<file path="config.mk">
export PLATFORM = asap7
export DESIGN_NAME = wb_seq_multiplier
export DESIGN_NICKNAME = d
export VERILOG_FILES = /design/src/rtl/wb_mul_pkg.sv /design/src/rtl/wb_seq_multiplier_core.sv /design/src/rtl/wb_seq_multiplier.sv
export SDC_FILE = /design/constraint.sdc
export NUM_CORES = 1
export LEC_CHECK = 0
export ABC_AREA = 1
export BUFFER_PORTS_ARGS = -buffer_cell BUFx2_ASAP7_75t_R
export CORE_MARGIN = 1.5
export CORE_UTILIZATION = 45
export CORNER = TC
export DETAILED_ROUTE_END_ITERATION = 6
export PLACE_DENSITY_LB_ADDON = 0.2
export SETUP_SLACK_MARGIN = 50.0
export SYNTH_ARGS = -nofsm -noshare
export SYNTH_HDL_FRONTEND = slang
export SYNTH_HIERARCHICAL = 1
export SYNTH_MINIMUM_KEEP_SIZE = 0
export SYNTH_SLANG_ARGS = --single-unit
</file>
<file path="constraint.sdc">
# times in ps, capacitances in fF
create_clock -name clk -period 1200 [get_ports clk]
set_input_delay 300 -clock clk [delete_from_list [all_inputs] [get_ports clk]]
set_output_delay 300 -clock clk [all_outputs]
set_load 10 [all_outputs]
</file>
<file path="src/rtl/wb_mul_pkg.sv">
// wb_mul_pkg: register map, CTRL bit positions and FSM states shared by the multiplier files.
package wb_mul_pkg;
  localparam logic [31:0] OFF_OPA    = 32'h00;
  localparam logic [31:0] OFF_OPB    = 32'h04;
  localparam logic [31:0] OFF_CTRL   = 32'h08;
  localparam logic [31:0] OFF_RES_LO = 32'h0C;
  localparam logic [31:0] OFF_RES_HI = 32'h10;
  localparam int CTRL_START  = 0;
  localparam int CTRL_SIGNED = 1;
  localparam int CTRL_IRQ_EN = 2;
  localparam int CTRL_BUSY   = 8;
  localparam int CTRL_DONE   = 9;
  typedef enum logic {S_IDLE, S_RUN} state_t;
endpackage

</file>
<file path="src/rtl/wb_seq_multiplier_core.sv">
// wb_seq_multiplier_core: WIDTH-cycle shift-add multiplier on magnitudes, sign applied at the final write.
module wb_seq_multiplier_core
  import wb_mul_pkg::*;
#(
  parameter int WIDTH = 8
) (
  input  logic               clk,
  input  logic               reset,
  input  logic               start,
  input  logic               signed_mode,
  input  logic [WIDTH-1:0]   a,
  input  logic [WIDTH-1:0]   b,
  output logic               busy,
  output logic               done_pulse,
  output logic [2*WIDTH-1:0] product
);
  localparam int CW = $clog2(WIDTH);
  state_t state_q, state_d;
  logic [2*WIDTH-1:0] mcand_q, mcand_d, acc_q, acc_d, prod_q, prod_d, sum;
  logic [WIDTH-1:0] mplier_q, mplier_d, mag_a, mag_b;
  logic [CW-1:0] cnt_q, cnt_d;
  logic neg_q, neg_d, last;
  assign busy = state_q == S_RUN;
  assign done_pulse = last;
  assign product = prod_q;
  always_comb begin
    mag_a = signed_mode && a[WIDTH-1] ? -a : a;
    mag_b = signed_mode && b[WIDTH-1] ? -b : b;
    sum = acc_q + (mplier_q[0] ? mcand_q : '0);
    last = state_q == S_RUN && cnt_q == CW'(WIDTH - 1);
    state_d = state_q;
    mcand_d = mcand_q;
    mplier_d = mplier_q;
    acc_d = acc_q;
    cnt_d = cnt_q;
    neg_d = neg_q;
    prod_d = prod_q;
    if (state_q == S_IDLE) begin
      if (start) begin
        state_d = S_RUN;
        mcand_d = {{WIDTH{1'b0}}, mag_a};
        mplier_d = mag_b;
        acc_d = '0;
        cnt_d = '0;
        neg_d = signed_mode & (a[WIDTH-1] ^ b[WIDTH-1]);
      end
    end else begin
      acc_d = sum;
      mcand_d = mcand_q << 1;
      mplier_d = mplier_q >> 1;
      cnt_d = cnt_q + 1'b1;
      state_d = last ? S_IDLE : S_RUN;
      prod_d = last ? (neg_q ? -sum : sum) : prod_q;
    end
  end
  always_ff @(posedge clk or posedge reset)
    if (reset) begin
      state_q <= S_IDLE;
      mcand_q <= '0;
      mplier_q <= '0;
      acc_q <= '0;
      cnt_q <= '0;
      neg_q <= 1'b0;
      prod_q <= '0;
    end else begin
      state_q <= state_d;
      mcand_q <= mcand_d;
      mplier_q <= mplier_d;
      acc_q <= acc_d;
      cnt_q <= cnt_d;
      neg_q <= neg_d;
      prod_q <= prod_d;
    end
endmodule

</file>
<file path="src/rtl/wb_seq_multiplier.sv">
// wb_seq_multiplier: pipelined Wishbone slave with operand/control/result registers around the multiplier core.
module wb_seq_multiplier
  import wb_mul_pkg::*;
#(
  parameter logic [31:0] BASE_ADDRESS = 32'h3000_0000,
  parameter int          WIDTH        = 8
) (
  input  logic        clk,
  input  logic        reset,
  input  logic        i_wb_cyc,
  input  logic        i_wb_stb,
  input  logic        i_wb_we,
  input  logic [31:0] i_wb_addr,
  input  logic [31:0] i_wb_data,
  output logic        o_wb_ack,
  output logic        o_wb_stall,
  output logic [31:0] o_wb_data,
  output logic        o_irq
);
  logic acc, wr, wr_ctrl, start, busy, done_pulse, done_q, done_d, sgn_q, irq_en_q, res_sgn_q, unused;
  logic sel_opa, sel_opb, sel_ctrl, sel_lo, sel_hi;
  logic [WIDTH-1:0] opa_q, opb_q;
  logic [2*WIDTH-1:0] product;
  logic [63:0] res_ext;
  logic [31:0] ctrl_rd, rdata;
  assign o_wb_stall = busy & i_wb_we;
  assign acc = i_wb_cyc & i_wb_stb & ~o_wb_stall;
  assign wr = acc & i_wb_we;
  assign sel_opa = i_wb_addr == BASE_ADDRESS + OFF_OPA;
  assign sel_opb = i_wb_addr == BASE_ADDRESS + OFF_OPB;
  assign sel_ctrl = i_wb_addr == BASE_ADDRESS + OFF_CTRL;
  assign sel_lo = i_wb_addr == BASE_ADDRESS + OFF_RES_LO;
  assign sel_hi = i_wb_addr == BASE_ADDRESS + OFF_RES_HI;
  assign wr_ctrl = wr & sel_ctrl;
  assign start = wr_ctrl & i_wb_data[CTRL_START];
  // A completing run beats a same-cycle clear; start clears done on its own edge.
  assign done_d = done_pulse | (done_q & ~start & ~(wr_ctrl & i_wb_data[CTRL_DONE]));
  assign res_ext = res_sgn_q ? 64'($signed(product)) : 64'(product);
  assign ctrl_rd = {22'd0, done_q, busy, 5'd0, irq_en_q, sgn_q, 1'b0};
  assign rdata = sel_opa ? 32'(opa_q) : sel_opb ? 32'(opb_q) : sel_ctrl ? ctrl_rd :
                 sel_lo ? res_ext[31:0] : sel_hi && WIDTH > 16 ? res_ext[63:32] : 32'd0;
  assign unused = ^{i_wb_data, res_ext};
  wb_seq_multiplier_core #(.WIDTH(WIDTH)) u_core (
    .clk(clk),
    .reset(reset),
    .start(start),
    .signed_mode(i_wb_data[CTRL_SIGNED]),
    .a(opa_q),
    .b(opb_q),
    .busy(busy),
    .done_pulse(done_pulse),
    .product(product)
  );
  always_ff @(posedge clk or posedge reset)
    if (reset) begin
      opa_q <= '0;
      opb_q <= '0;
      sgn_q <= 1'b0;
      irq_en_q <= 1'b0;
      res_sgn_q <= 1'b0;
      done_q <= 1'b0;
      o_wb_ack <= 1'b0;
      o_wb_data <= '0;
      o_irq <= 1'b0;
    end else begin
      opa_q <= wr & sel_opa ? i_wb_data[WIDTH-1:0] : opa_q;
      opb_q <= wr & sel_opb ? i_wb_data[WIDTH-1:0] : opb_q;
      sgn_q <= wr_ctrl ? i_wb_data[CTRL_SIGNED] : sgn_q;
      irq_en_q <= wr_ctrl ? i_wb_data[CTRL_IRQ_EN] : irq_en_q;
      res_sgn_q <= done_pulse ? sgn_q : res_sgn_q;
      done_q <= done_d;
      o_wb_ack <= acc;
      o_wb_data <= acc ? rdata : o_wb_data;
      o_irq <= done_q & irq_en_q;
    end
endmodule

</file>
After elaboration in Yosys (flattened, before gate mapping)
Index checks and enable logic that the tools add are counted.

Register bits: 115. Input port bits: 69. Output and inout bits: 35.

Add/sub/neg operators: 5. Equality and inequality tests: 5. Muxes and demuxes: 20. Bitwise logic cells: 19. Reductions and logical operators: 6.

Operators by type and width (count): 32-bit 2-to-1 mux (5); 32-bit by 30-bit == test with 1-bit output, second input constant (4); 16-bit 2-to-1 mux (6); 8-bit 2-to-1 mux (4); 16-bit adder (1); 16-bit negator (1); 8-bit negator (2); 1-bit AND (13); 3-bit 2-to-1 mux (2); 1-bit inverter (4); 2-bit AND reduction (2); 3-bit by 1-bit adder with 3-bit output, second input constant (1); 3-bit == test, second input constant (1); 1-bit logical AND (3); 1-bit 2-to-1 mux (3); 2-bit nonzero test (1); 1-bit bitwise OR (1); 1-bit bitwise XOR (1).

Logic depth before layout (Yosys ltp)
Gate-level depths: netlist (run 1).

Depth in word-level cells: 10. Depth in mapped cells: 17. Gate-level depth less buffers: 16.

Cells and area by module
Netlist (run 1), hierarchy kept.

By module, submodules not included: wb_seq_multiplier_core (times used 1, cells each 555, area an instance 72.273 um2, seq. area each 23.124 um2); wb_seq_multiplier (times used 1, cells each 335, area an instance 41.349 um2, seq. area each 14.784 um2).

Least setup slack after synthesis (run 1)
No wires, ideal clock.

Path kind: input to output. Start: in i_wb_we. End: out o_wb_stall. Data arrival time: 355.1 ps. Data required time: 900.0 ps. Setup slack: 544.9 ps. Cell stages on the path: 2. Buffers on the path: 0. Cells stage by stage: NAND2x1 INVx1.

Longest elaborated chain between the ends: 1.

RTL lines: start: declaration (RTL line wb_seq_multiplier.sv:12) `input logic i_wb_we,`; 1-bit AND (RTL line wb_seq_multiplier.sv:26) `assign o_wb_stall = busy & i_wb_we;`; end: declaration (RTL line wb_seq_multiplier.sv:16) `output logic o_wb_stall,`.

No other way between the ends.

Worst setup path in the final report (run 1)
Ends and elaborated chain as after synthesis.

==> qor.csv, run 1 <==
metric;value;unit
status;finished, final reports clean;
Worst path max stage delay;36;ps
Bufs and invs on worst path;3;
Crit path required time;900;ps
r2r startpoint;u_core/busy$_DFF_PP0_;
hpwl dp;1670;um
top post-synthesis cells by area;DFFASRHQNx1, NOR2x1, NAND2x1;
CP max FO;2;
Mapped Avg Cell Area;0.128;sq um
Worst Reg2Reg Path Length in Cells;10;
first-pass GRT wire length;3470;um
cell-internal power;0.0822;mW
endpoint class of the critical path;output pin;
post-synthesis adder-cell area fraction;0;
main flop type after synthesis;DFFASRHQNx1;
async set or reset register ratio after synthesis;1.00;
post-route ant nets;0;
Syn. warnings;33;
initial cell density of the core;0.457;
Switching Fraction;0.396;
Final Hold Viols;0;
post-synth top area cell;DFFASRHQNx1;
Row Count;58;
Logic pwr share;0.132;
Final Critical Period;682;ps
relative slew slack;0.291;
Psw;0.0540;mW
overall power;0.136;mW
placed cells;1150;
Post-Route WL;2130;um
Final Non-Filler Cells;1166;
Hold Startpoint;u_core/mcand_q[15]$_DFFE_PP0P_;
Slowest-stage cell, CP;BUFx2;
Worst Clk Skew;6.36;ps
Compound-Gate Fraction of Synth Area;0.202;
xor/xnor share of the synthesized area;0.0851;
vias in the first global route;6836;
largest net degree at the start of global routing;62;
Area growth syn-to-layout;11.8;%
post_cts resized;0;
critical path class;in -> out;
Die Wd;18.9;um
CTS buffer count;9;
sequential fraction of design power;0.428;
clk sinks;100;
fraction of layout instances using a drive strength above 1;0.245;
top achievable clock speed;1.47;GHz
Slew Viols, Final;0;
setup TNS;0;ps
drt drc;0;
Pleak;99.4;nW
IO Port Bufs;80;
cell mode on critical path;BUFx2;
Max H-tree Level;3;
max_cap viols;0;
ANT cells;0;
simple-gate share of the synthesized area;0.282;
Vias/cell;6.43;
cell count of the worst hold path;1;
Final Setup Violations;0;
DR WL/cell;1.83;um
Final #Nets;1114;
Mapped Area;114;sq um
RSZ-0062 raised after global routing;false;
1st-pass router iterations;3;
Post-CTS Setup Repair Bufs;0;
Routed M2 length;944;um
First DRT Iteration DRCs;110;
Detail Route M4 WL;164;um
reg2reg end;u_core/acc_q[7]$_DFFE_PP0P_;
core area;249;sq um
GRT overflow;0;
library cells used by synthesis;36;
CTS clk-pin slew, worst paths;33;ps
WHS Endpoint;u_core/mcand_q[15]$_DFFE_PP0P_;
Die H;18.9;um
# IOs;104;
dpl cell area;124;sq um
CTS Buffer Depth;2;
most common cell in the netlist;INVx1;
Synth top area share;0.334;
post-route cell area;127;sq um
FF+latch count, synth;100;
pwr dens;1070;mW/mm^2
Clk Tree Root Cell;BUFx4;
Routed M3 length;993;um
Mapped Cells;890;
peak supply drop;501;uV
r2r setup slk;656;ps
CP Depth;4;
final worst path period share;0.569;
gpl congestion;0.532;
critical path cell sequence;BUFx2 > NAND2x1 > INVx1 > BUFx2;
CTS tree;done;
# hold bufs at CTS;0;
die area;357;sq um
Hold Path Class;reg -> reg;
Vias;7497;
critical path launch point type;input port;
largest delay contributor family on the critical path;buffers and inverters;
Worst-Skew Late Latency;71;ps
Worst Tran Pin Value;227;ps
critical path data arrival time;383;ps
Clock power frac;0.440;
largest family of logic cells by synthesized area;simple AND/OR/NAND/NOR gates;
sequential fraction of the synthesis area;0.334;
top cell types by occurrence after synthesis;INVx1, NOR2x1, NAND2x1;
Total GRT Usage;0.0736;
sequential cells by signal (all words and copies together), names as in the netlist:
name	count
done_q	1
u_core/product	16
u_core/busy	1
u_core/neg_q	1
opb_q	8
o_wb_data	17
o_irq	1
res_sgn_q	1
u_core/mcand_q	16
u_core/mplier_q	8
opa_q	8
u_core/cnt_q	3
o_wb_ack	1
sgn_q	1
u_core/acc_q	16
irq_en_q	1
per-layer routing:
metal  global-route usage  vias to the layer above  share of wire
M3                  0.142                      291           0.47
M5                 0.0142                        0          0.014
M6                      0                        0              0
M4                 0.0176                       31          0.077
M2                  0.185                     4197           0.44
M1                      -                     2978              -
M7                      0                        -              0
worst reg2reg max path, stage delays in order (launching register included):
cell and delay [ps]:
DFFASRHQNx1 148, INVx1 46, NAND2x1 20, AND3x4 45
AND2x4 35, NAND3x2 29, NOR2x1 27, NOR2x1 50
BUFx3 56, INVx1 42, OAI22x1 24
per-stage QoR:
stage                util  hold WS (ps)  setup slack (ps)
floorplan               -          55.3               545
global placement    0.499          57.1               517
detailed placement  0.499          58.0               518
CTS                 0.511          56.5               517
global route        0.511          58.0               514
finish              0.511          55.9               518
worst max-delay path by stage:
stage,startpoint,endpoint,slack (ps)
4_1_cts,i_wb_we,o_wb_stall,517
6_report,i_wb_we,o_wb_stall,518
3_5_place_dp,i_wb_we,o_wb_stall,518
2_1_floorplan,i_wb_we,o_wb_stall,545
5_1_grt,i_wb_we,o_wb_stall,514
3_3_place_gp,i_wb_we,o_wb_stall,517
power by group through the flow:
stage / Combinational [mW] / Sequential, mW / Clock, mW
2_1_floorplan: 0.0126 / 0.0605 / 0
3_3_place_gp: 0.0179 / 0.0605 / 0
3_5_place_dp: 0.0180 / 0.0605 / 0
4_1_cts: 0.0180 / 0.0583 / 0.0613
5_1_grt: 0.0191 / 0.0583 / 0.0643
6_report: 0.0179 / 0.0583 / 0.0600
cell type report:
| cell class | count | area (sq um) |
|---|---|---|
| timing repair buffer | 86 | 6.36 |
| sequential | 100 | 37.9 |
| fill | 1401 | 122 |
| tap | 116 | 3.38 |
| inverter | 165 | 7.39 |
| tie | 100 | 4.37 |
| clock buffer | 9 | 0.919 |
| multi-input combinational | 583 | 64.6 |
| clock inverter | 7 | 2.11 |
cell families after synthesis:
family | after synthesis
AOI/OAI and AO/OA | 201
xor gates and xnor gates | 60
buffers and inverters | 205
DFF | 100
other | 2
and+or+nand+nor | 322
placed cells by master (no fill, tap or decap), types with 34 or more instances in the layout:
cell | synthesis | routed
AO21x1 | 34 | 34
AOI21x1 | 37 | 37
BUFx2 | 32 | 80
DFFASRHQNx1 | 100 | 100
INVx1 | 157 | 156
NAND2x1 | 113 | 113
NOR2x1 | 116 | 116
OAI21x1 | 53 | 53
TIEHIx1 | 2 | 100
XOR2x2 | 51 | 51
(Power assumes the default switching activity.)
==> inputs of run 2 (changes only) <==
- ABC_AREA: 1 -> 0
- clock period: 1200 -> 680 ps (I/O delays scaled with it)
==> qor.csv, run 2 <==
metric;value;unit;change
drt drc;0;;unchanged
First DRT Iteration DRCs;199;;+81%
die area;337;sq um;-5.6%
Die Wd;18.4;um;-2.8%
setup TNS;0;ps;unchanged
DR WL/cell;2.15;um;+18%
Worst Clk Skew;6.63;ps;+0.269 ps
gpl congestion;0.557;;+4.6%
post-route ant nets;0;;unchanged
Final Hold Viols;0;;unchanged
r2r startpoint;u_core/mplier_q[0]$_DFFE_PP0P_;;
Worst path max stage delay;65;ps;+29 ps
largest family of logic cells by synthesized area;compound AO/OA/AOI/OAI gates;;
Slowest-stage cell, CP;DFFASRHQNx1;;
xor/xnor share of the synthesized area;0.0944;;+0.00929
r2r setup slk;180;ps;-476 ps
Max H-tree Level;3;;unchanged
FF+latch count, synth;100;;unchanged
most frequent cells in the layout;DFFASRHQNx1, TIEHIx1, INVx1, BUFx2, AO21x1;;
top achievable clock speed;2.00;GHz;
Final Setup Violations;0;;unchanged
final worst path period share;0.735;;
GRT overflow;0;;unchanged
post-synthesis adder-cell area fraction;0.00618;;+0.00618
largest net degree at the start of global routing;62;;unchanged
Worst Reg2Reg Path Length in Cells;11;;+1
Compound-Gate Fraction of Synth Area;0.231;;+0.0295
critical path launch point type;flip-flop;;
placed cells;1040;;-9.6%
library cells used by synthesis;38;;+5.6%
Total GRT Usage;0.0797;;+0.00611
Slew Viols, Final;0;;unchanged
status;finished, final reports clean;;
critical path cell sequence;BUFx3 > OR2x2 > XNOR2x2 > AOI22x1 > OA21x2 > XNOR2x2 > OR4x1 > OR4x1 > OA31x2 > XOR2x2 > OA21x2;;
CP max FO;34;;+32
Mapped Avg Cell Area;0.131;sq um;+2.6%
Post-CTS Setup Repair Bufs;0;;unchanged
Row Count;56;;-3.4%
initial cell density of the core;0.458;;+0.000731
Mapped Area;106;sq um;-6.6%
clk sinks;100;;unchanged
Synth top area share;0.357;;+0.0235
Routed M3 length;1190;um;+20%
Worst-Skew Late Latency;70;ps;about the same
Mapped Cells;810;;-9.0%
cell count of the worst hold path;1;;unchanged
worst slack, placed;120;ps;-397 ps
Post-Route WL;2280;um;+6.7%
Vias;7775;;+3.7%
Most flops, register;o_wb_data;;
endpoint class of the critical path;flip-flop;;
RSZ-0062 raised after global routing;false;;
WHS Endpoint;u_core/mcand_q[15]$_DFFE_PP0P_;;
Routed M2 length;867;um;-8.2%
CTS Buffer Depth;2;;unchanged
core area;232;sq um;-6.7%
Final #Nets;1008;;-9.5%
post-synth top area cell;DFFASRHQNx1;;
critical path class;reg -> reg;;
Pleak;105;nW;+6.0%
hpwl dp;1660;um;-0.91%
Final WS setup;180;ps;-338 ps
critical path data arrival time;553;ps;+171 ps
vias in the first global route;7030;;+2.8%
fraction of layout instances using a drive strength above 1;0.321;;+0.0762
max_cap viols;0;;unchanged
Crit path required time;733;ps;-167 ps
async set or reset register ratio after synthesis;1.00;;unchanged
main flop type after synthesis;DFFASRHQNx1;;
peak supply drop;1410;uV;+180%
Detail Route M4 WL;144;um;-12%
post_cts resized;0;;unchanged
largest delay contributor family on the critical path;simple AND/OR/NAND/NOR gates;;
pwr dens;1900;mW/mm^2;+77%
CTS tree;done;;
1st-pass router iterations;4;;+1
top cell types by occurrence after synthesis;DFFASRHQNx1, INVx1, AO21x1;;
Worst Hold Margin;55.0;ps;-0.875 ps
Worst Tran Pin Value;215;ps;-11.9 ps
Area growth syn-to-layout;10.2;%;
relative slew slack;0.328;;+0.0372
Hold Path Class;reg -> reg;;
Hold Startpoint;u_core/mcand_q[14]$_DFFE_PP0P_;;
Final Non-Filler Cells;1056;;-9.4%
Bufs and invs on worst path;1;;-2
fillcell total;1300;;-7.2%
# hold bufs at CTS;0;;unchanged
Syn. warnings;33;;unchanged
# IOs;104;;unchanged
sequential fraction of the synthesis area;0.357;;+0.0235
Vias/cell;7.36;;+15%
Die H;18.4;um;-2.8%
reg2reg end;u_core/product[15]$_DFFE_PP0P_;;
top post-synthesis cells by area;DFFASRHQNx1, AO21x1, OA21x2;;
first-pass GRT wire length;3550;um;+2.3%
Final Critical Period;500;ps;
ANT cells;0;;unchanged
Clk Tree Root Cell;BUFx4;;
IO Port Bufs;80;;unchanged
CTS clk-pin slew, worst paths;33;ps;about the same
Largest register FFs;17;;unchanged
CTS buffer count;9;;unchanged
simple-gate share of the synthesized area;0.216;;-0.0653
## run 2: worst max path at each step
stage / cells after the start / slack (ps) / from / end
3_3_place_gp: 10 / 123 / i_wb_addr[21] / u_core/cnt_q[0]$_DFFE_PP0P_
5_1_grt: 11 / 171 / u_core/mplier_q[0]$_DFFE_PP0P_ / u_core/product[15]$_DFFE_PP0P_
6_report: 11 / 180 / u_core/mplier_q[0]$_DFFE_PP0P_ / u_core/product[15]$_DFFE_PP0P_
4_1_cts: 11 / 183 / u_core/mplier_q[0]$_DFFE_PP0P_ / u_core/product[15]$_DFFE_PP0P_
3_5_place_dp: 10 / 120 / i_wb_addr[21] / u_core/cnt_q[0]$_DFFE_PP0P_
2_1_floorplan: 10 / 223 / i_wb_addr[21] / u_core/mcand_q[6]$_DFFE_PP0P_
## run 2: per-layer routing
layer,part of all wire,up-vias,global-route usage
M7,0,-,0
M6,0,0,0
M5,0.031,0,0.0203
M4,0.063,83,0.0139
M3,0.52,398,0.169
M2,0.38,4366,0.182
M1,-,2928,-
## run 2: logic make-up (layout without fill, tap and decap cells)
group                    after synthesis  count (layout)
AO/OA/AOI/OAI                        228             228
other                                  2             100
flip-flops                           100             100
AND/OR/NAND/NOR                      242             242
XOR/XNOR                              62              62
buffers and inverters                171             207
adder cells (fa/ha/maj)                5               5
## run 2: area by class of cell
class	count	area, sq um	area share
inverter	101	4.53	0.0388
clock inverter	6	0.889	0.00761
sequential	100	37.9	0.324
clock buffer	10	1.09	0.00935
timing repair buffer	90	6.71	0.0574
tap	112	3.27	0.0279
tie	100	4.37	0.0374
multi-input combinational	537	58.2	0.497
## run 2: where the power goes
group          internal [mW]  total (mW)  leakage (nW)  switching, mW
logic                0.00615      0.0213          88.5         0.0151
registers             0.0988      0.0990          14.7       0.000178
clock network         0.0353       0.102          2.18         0.0670
total                  0.140       0.223           105         0.0823
## run 2: per-stage QoR
stage / instance area (sq um) / util / power [mW]
after detailed placement: 115 / 0.496 / 0.124
after CTS: 117 / 0.504 / 0.224
after floorplan: 110 / - / 0.117
after global placement: 115 / 0.496 / 0.124
final: 117 / 0.504 / 0.223
after global routing: 117 / 0.504 / 0.231
==> inputs of run 3 (changes only) <==
- clock period: 680 -> 450 ps (I/O delays scaled with it)
==> qor.csv, run 3 (synthesized netlist as in run 2, its figures left out) <==
metric;value;unit;change
Final Hold Viols;0;;unchanged
hpwl dp;1680;um;+1.6%
clk sinks;100;;unchanged
fillcell total;1310;;+0.77%
Largest register FFs;17;;unchanged
cell-internal power;0.212;mW;+51%
Most flops, register;o_wb_data;;
drt drc;0;;unchanged
first-pass GRT wire length;3630;um;+2.1%
Slew Viols, Final;0;;unchanged
CTS buffer count;9;;unchanged
Die H;18.4;um;unchanged
Psw;0.126;mW;+53%
CP max FO;6;;-82%
Clk Tree Root Cell;BUFx4;;
Worst Clk Skew;8.12;ps;+1.49 ps
Worst-Skew Late Latency;72;ps;+2 ps
Register Area;37.9;sq um;unchanged
Switching Fraction;0.372;;+0.00188
final worst path period share;0.993;;+0.258
most frequent cells in the layout;DFFASRHQNx1, TIEHIx1, INVx1, BUFx2, AO21x1;;
Pleak;120;nW;+14%
critical path data arrival time;500;ps;-53 ps
peak supply drop;1500;uV;+6.5%
max_cap viols;0;;unchanged
First DRT Iteration DRCs;167;;-16%
gpl congestion;0.554;;-0.54%
vias in the first global route;7049;;+0.27%
Final WS setup;2.96;ps;-177 ps
post-route ant nets;0;;unchanged
CTS clk-pin slew, worst paths;32;ps;about the same
Worst path max stage delay;65;ps;about the same
Total GRT Usage;0.0819;;+0.00223
GRT overflow;0;;unchanged
# hold bufs at CTS;0;;unchanged
Slowest-stage cell, CP;DFFASRHQNx1;;
Clock power frac;0.461;;about the same
Worst Tran Pin Value;136;ps;-79.0 ps
1st-pass router iterations;4;;unchanged
critical path launch point type;flip-flop;;
worst slack, placed;2.05;ps;-118 ps
CTS Buffer Depth;2;;unchanged
Vias/cell;7.20;;-2.2%
DR WL/cell;2.07;um;-3.7%
# IOs;104;;unchanged
largest net degree at the start of global routing;45;;-27%
IO Port Bufs;80;;unchanged
Final #Nets;1064;;+5.6%
Hold Path Class;reg -> reg;;
Final Critical Period;447;ps;-53.1 ps
critical path class;reg -> reg;;
Vias;8005;;+3.0%
CTS tree;done;;
critical path cell sequence;BUFx6f > BUFx10 > OA21x2 > OR4x1 > OA22x2 > OA211x2 > OR3x1 > XNOR2x1 > OR4x1 > AO21x1 > XOR2x2 > OA21x2;;
Max H-tree Level;3;;unchanged
Crit path required time;503;ps;-230 ps
endpoint class of the critical path;flip-flop;;
Row Count;56;;unchanged
relative slew slack;0.575;;+0.247
Area growth syn-to-layout;15.6;%;
fraction of layout instances using a drive strength above 1;0.362;;+0.0410
area occupied by multi-input gates;58.4;sq um;+0.35%
fin util;0.529;;+0.0248
die area;337;sq um;unchanged
sequential fraction of design power;0.442;;-0.002
pwr dens;2760;mW/mm^2;+45%
core area;232;sq um;unchanged
setup TNS;0;ps;unchanged
RSZ-0062 raised after global routing;true;;
ANT cells;0;;unchanged
Final Setup Violations;0;;unchanged
status;finished, final reports clean;;
Die Wd;18.4;um;unchanged
initial cell density of the core;0.458;;unchanged
top achievable clock speed;2.24;GHz;+12%
Logic pwr share;0.097;;about the same
Post-Route WL;2310;um;+1.4%
## run 3: cell count changes in the layout (fill, tap and decap cells not counted), sizes merged
cell	change
BUF	+56
CKINVDC	-1
INV	+1
## run 3: layout make-up
cell class                 instances  area share
clock buffer                      10     0.00891
clock inverter                     6     0.00559
inverter                         101      0.0370
multi-input combinational        537       0.476
sequential                       100       0.309
tap                              112      0.0266
tie                              100      0.0357
timing repair buffer             146       0.101
## run 3: per-layer routing
layer	routed length, um	up-vias	track usage
M1	-	3038	-
M2	895	4468	0.193
M3	1180	417	0.169
M4	157	82	0.0161
M5	68	0	0.0209
M6	0	0	0
M7	0	-	0
## run 3: per-stage QoR
| stage | cells | hold slack (ps) | cell area [sq um] | total power [mW] |
|---|---|---|---|---|
| after CTS | 1110 | 52.1 | 122 | 0.340 |
| after global routing | 1112 | 53.3 | 123 | 0.349 |
| final | 1112 | 51.2 | 123 | 0.338 |
| after detailed placement | 1084 | 57.4 | 119 | 0.188 |
| after global placement | 1084 | 55.8 | 119 | 0.188 |
| after floorplan | 908 | 53.7 | 110 | 0.176 |
## run 3: power by group through the flow
stage	registers, mW	logic (mW)	clock network (mW)
6_report	0.150	0.0329	0.156
3_3_place_gp	0.155	0.0326	0
2_1_floorplan	0.155	0.0212	0
3_5_place_dp	0.155	0.0328	0
5_1_grt	0.149	0.0351	0.164
4_1_cts	0.150	0.0329	0.158
## run 3: final timing paths
path	start	end	slack, ps	depth (start not counted)
worst max-delay path	u_core/mplier_q[0]$_DFFE_PP0P_	u_core/product[14]$_DFFE_PP0P_	3	12
min in group asynchronous	reset	u_core/product[15]$_DFFE_PP0P_	63	2
max in group asynchronous	reset	u_core/cnt_q[0]$_DFFE_PP0P_	291	3
worst min register to register	irq_en_q$_DFFE_PP0P_	o_irq$_DFF_PP0_	51	1
worst min-delay path	irq_en_q$_DFFE_PP0P_	o_irq$_DFF_PP0_	51	1
worst max register to register	u_core/mplier_q[0]$_DFFE_PP0P_	u_core/product[14]$_DFFE_PP0P_	3	12
## run 3: worst max-delay path, delay by kind of cell (launching register included)
family,cells,cell delay [ps]
AO/OA/AOI/OAI,5,137
XOR/XNOR,2,63
buffers and inverters,2,51
flip-flops,1,65
AND/OR/NAND/NOR,3,112
## run 3: what timing repair did
item	in CTS	in global routing
gates resized for setup	7	2
setup buffers	7	2
pin swaps	7	7
gates cloned	3	0
setup endpoints to repair	9	10
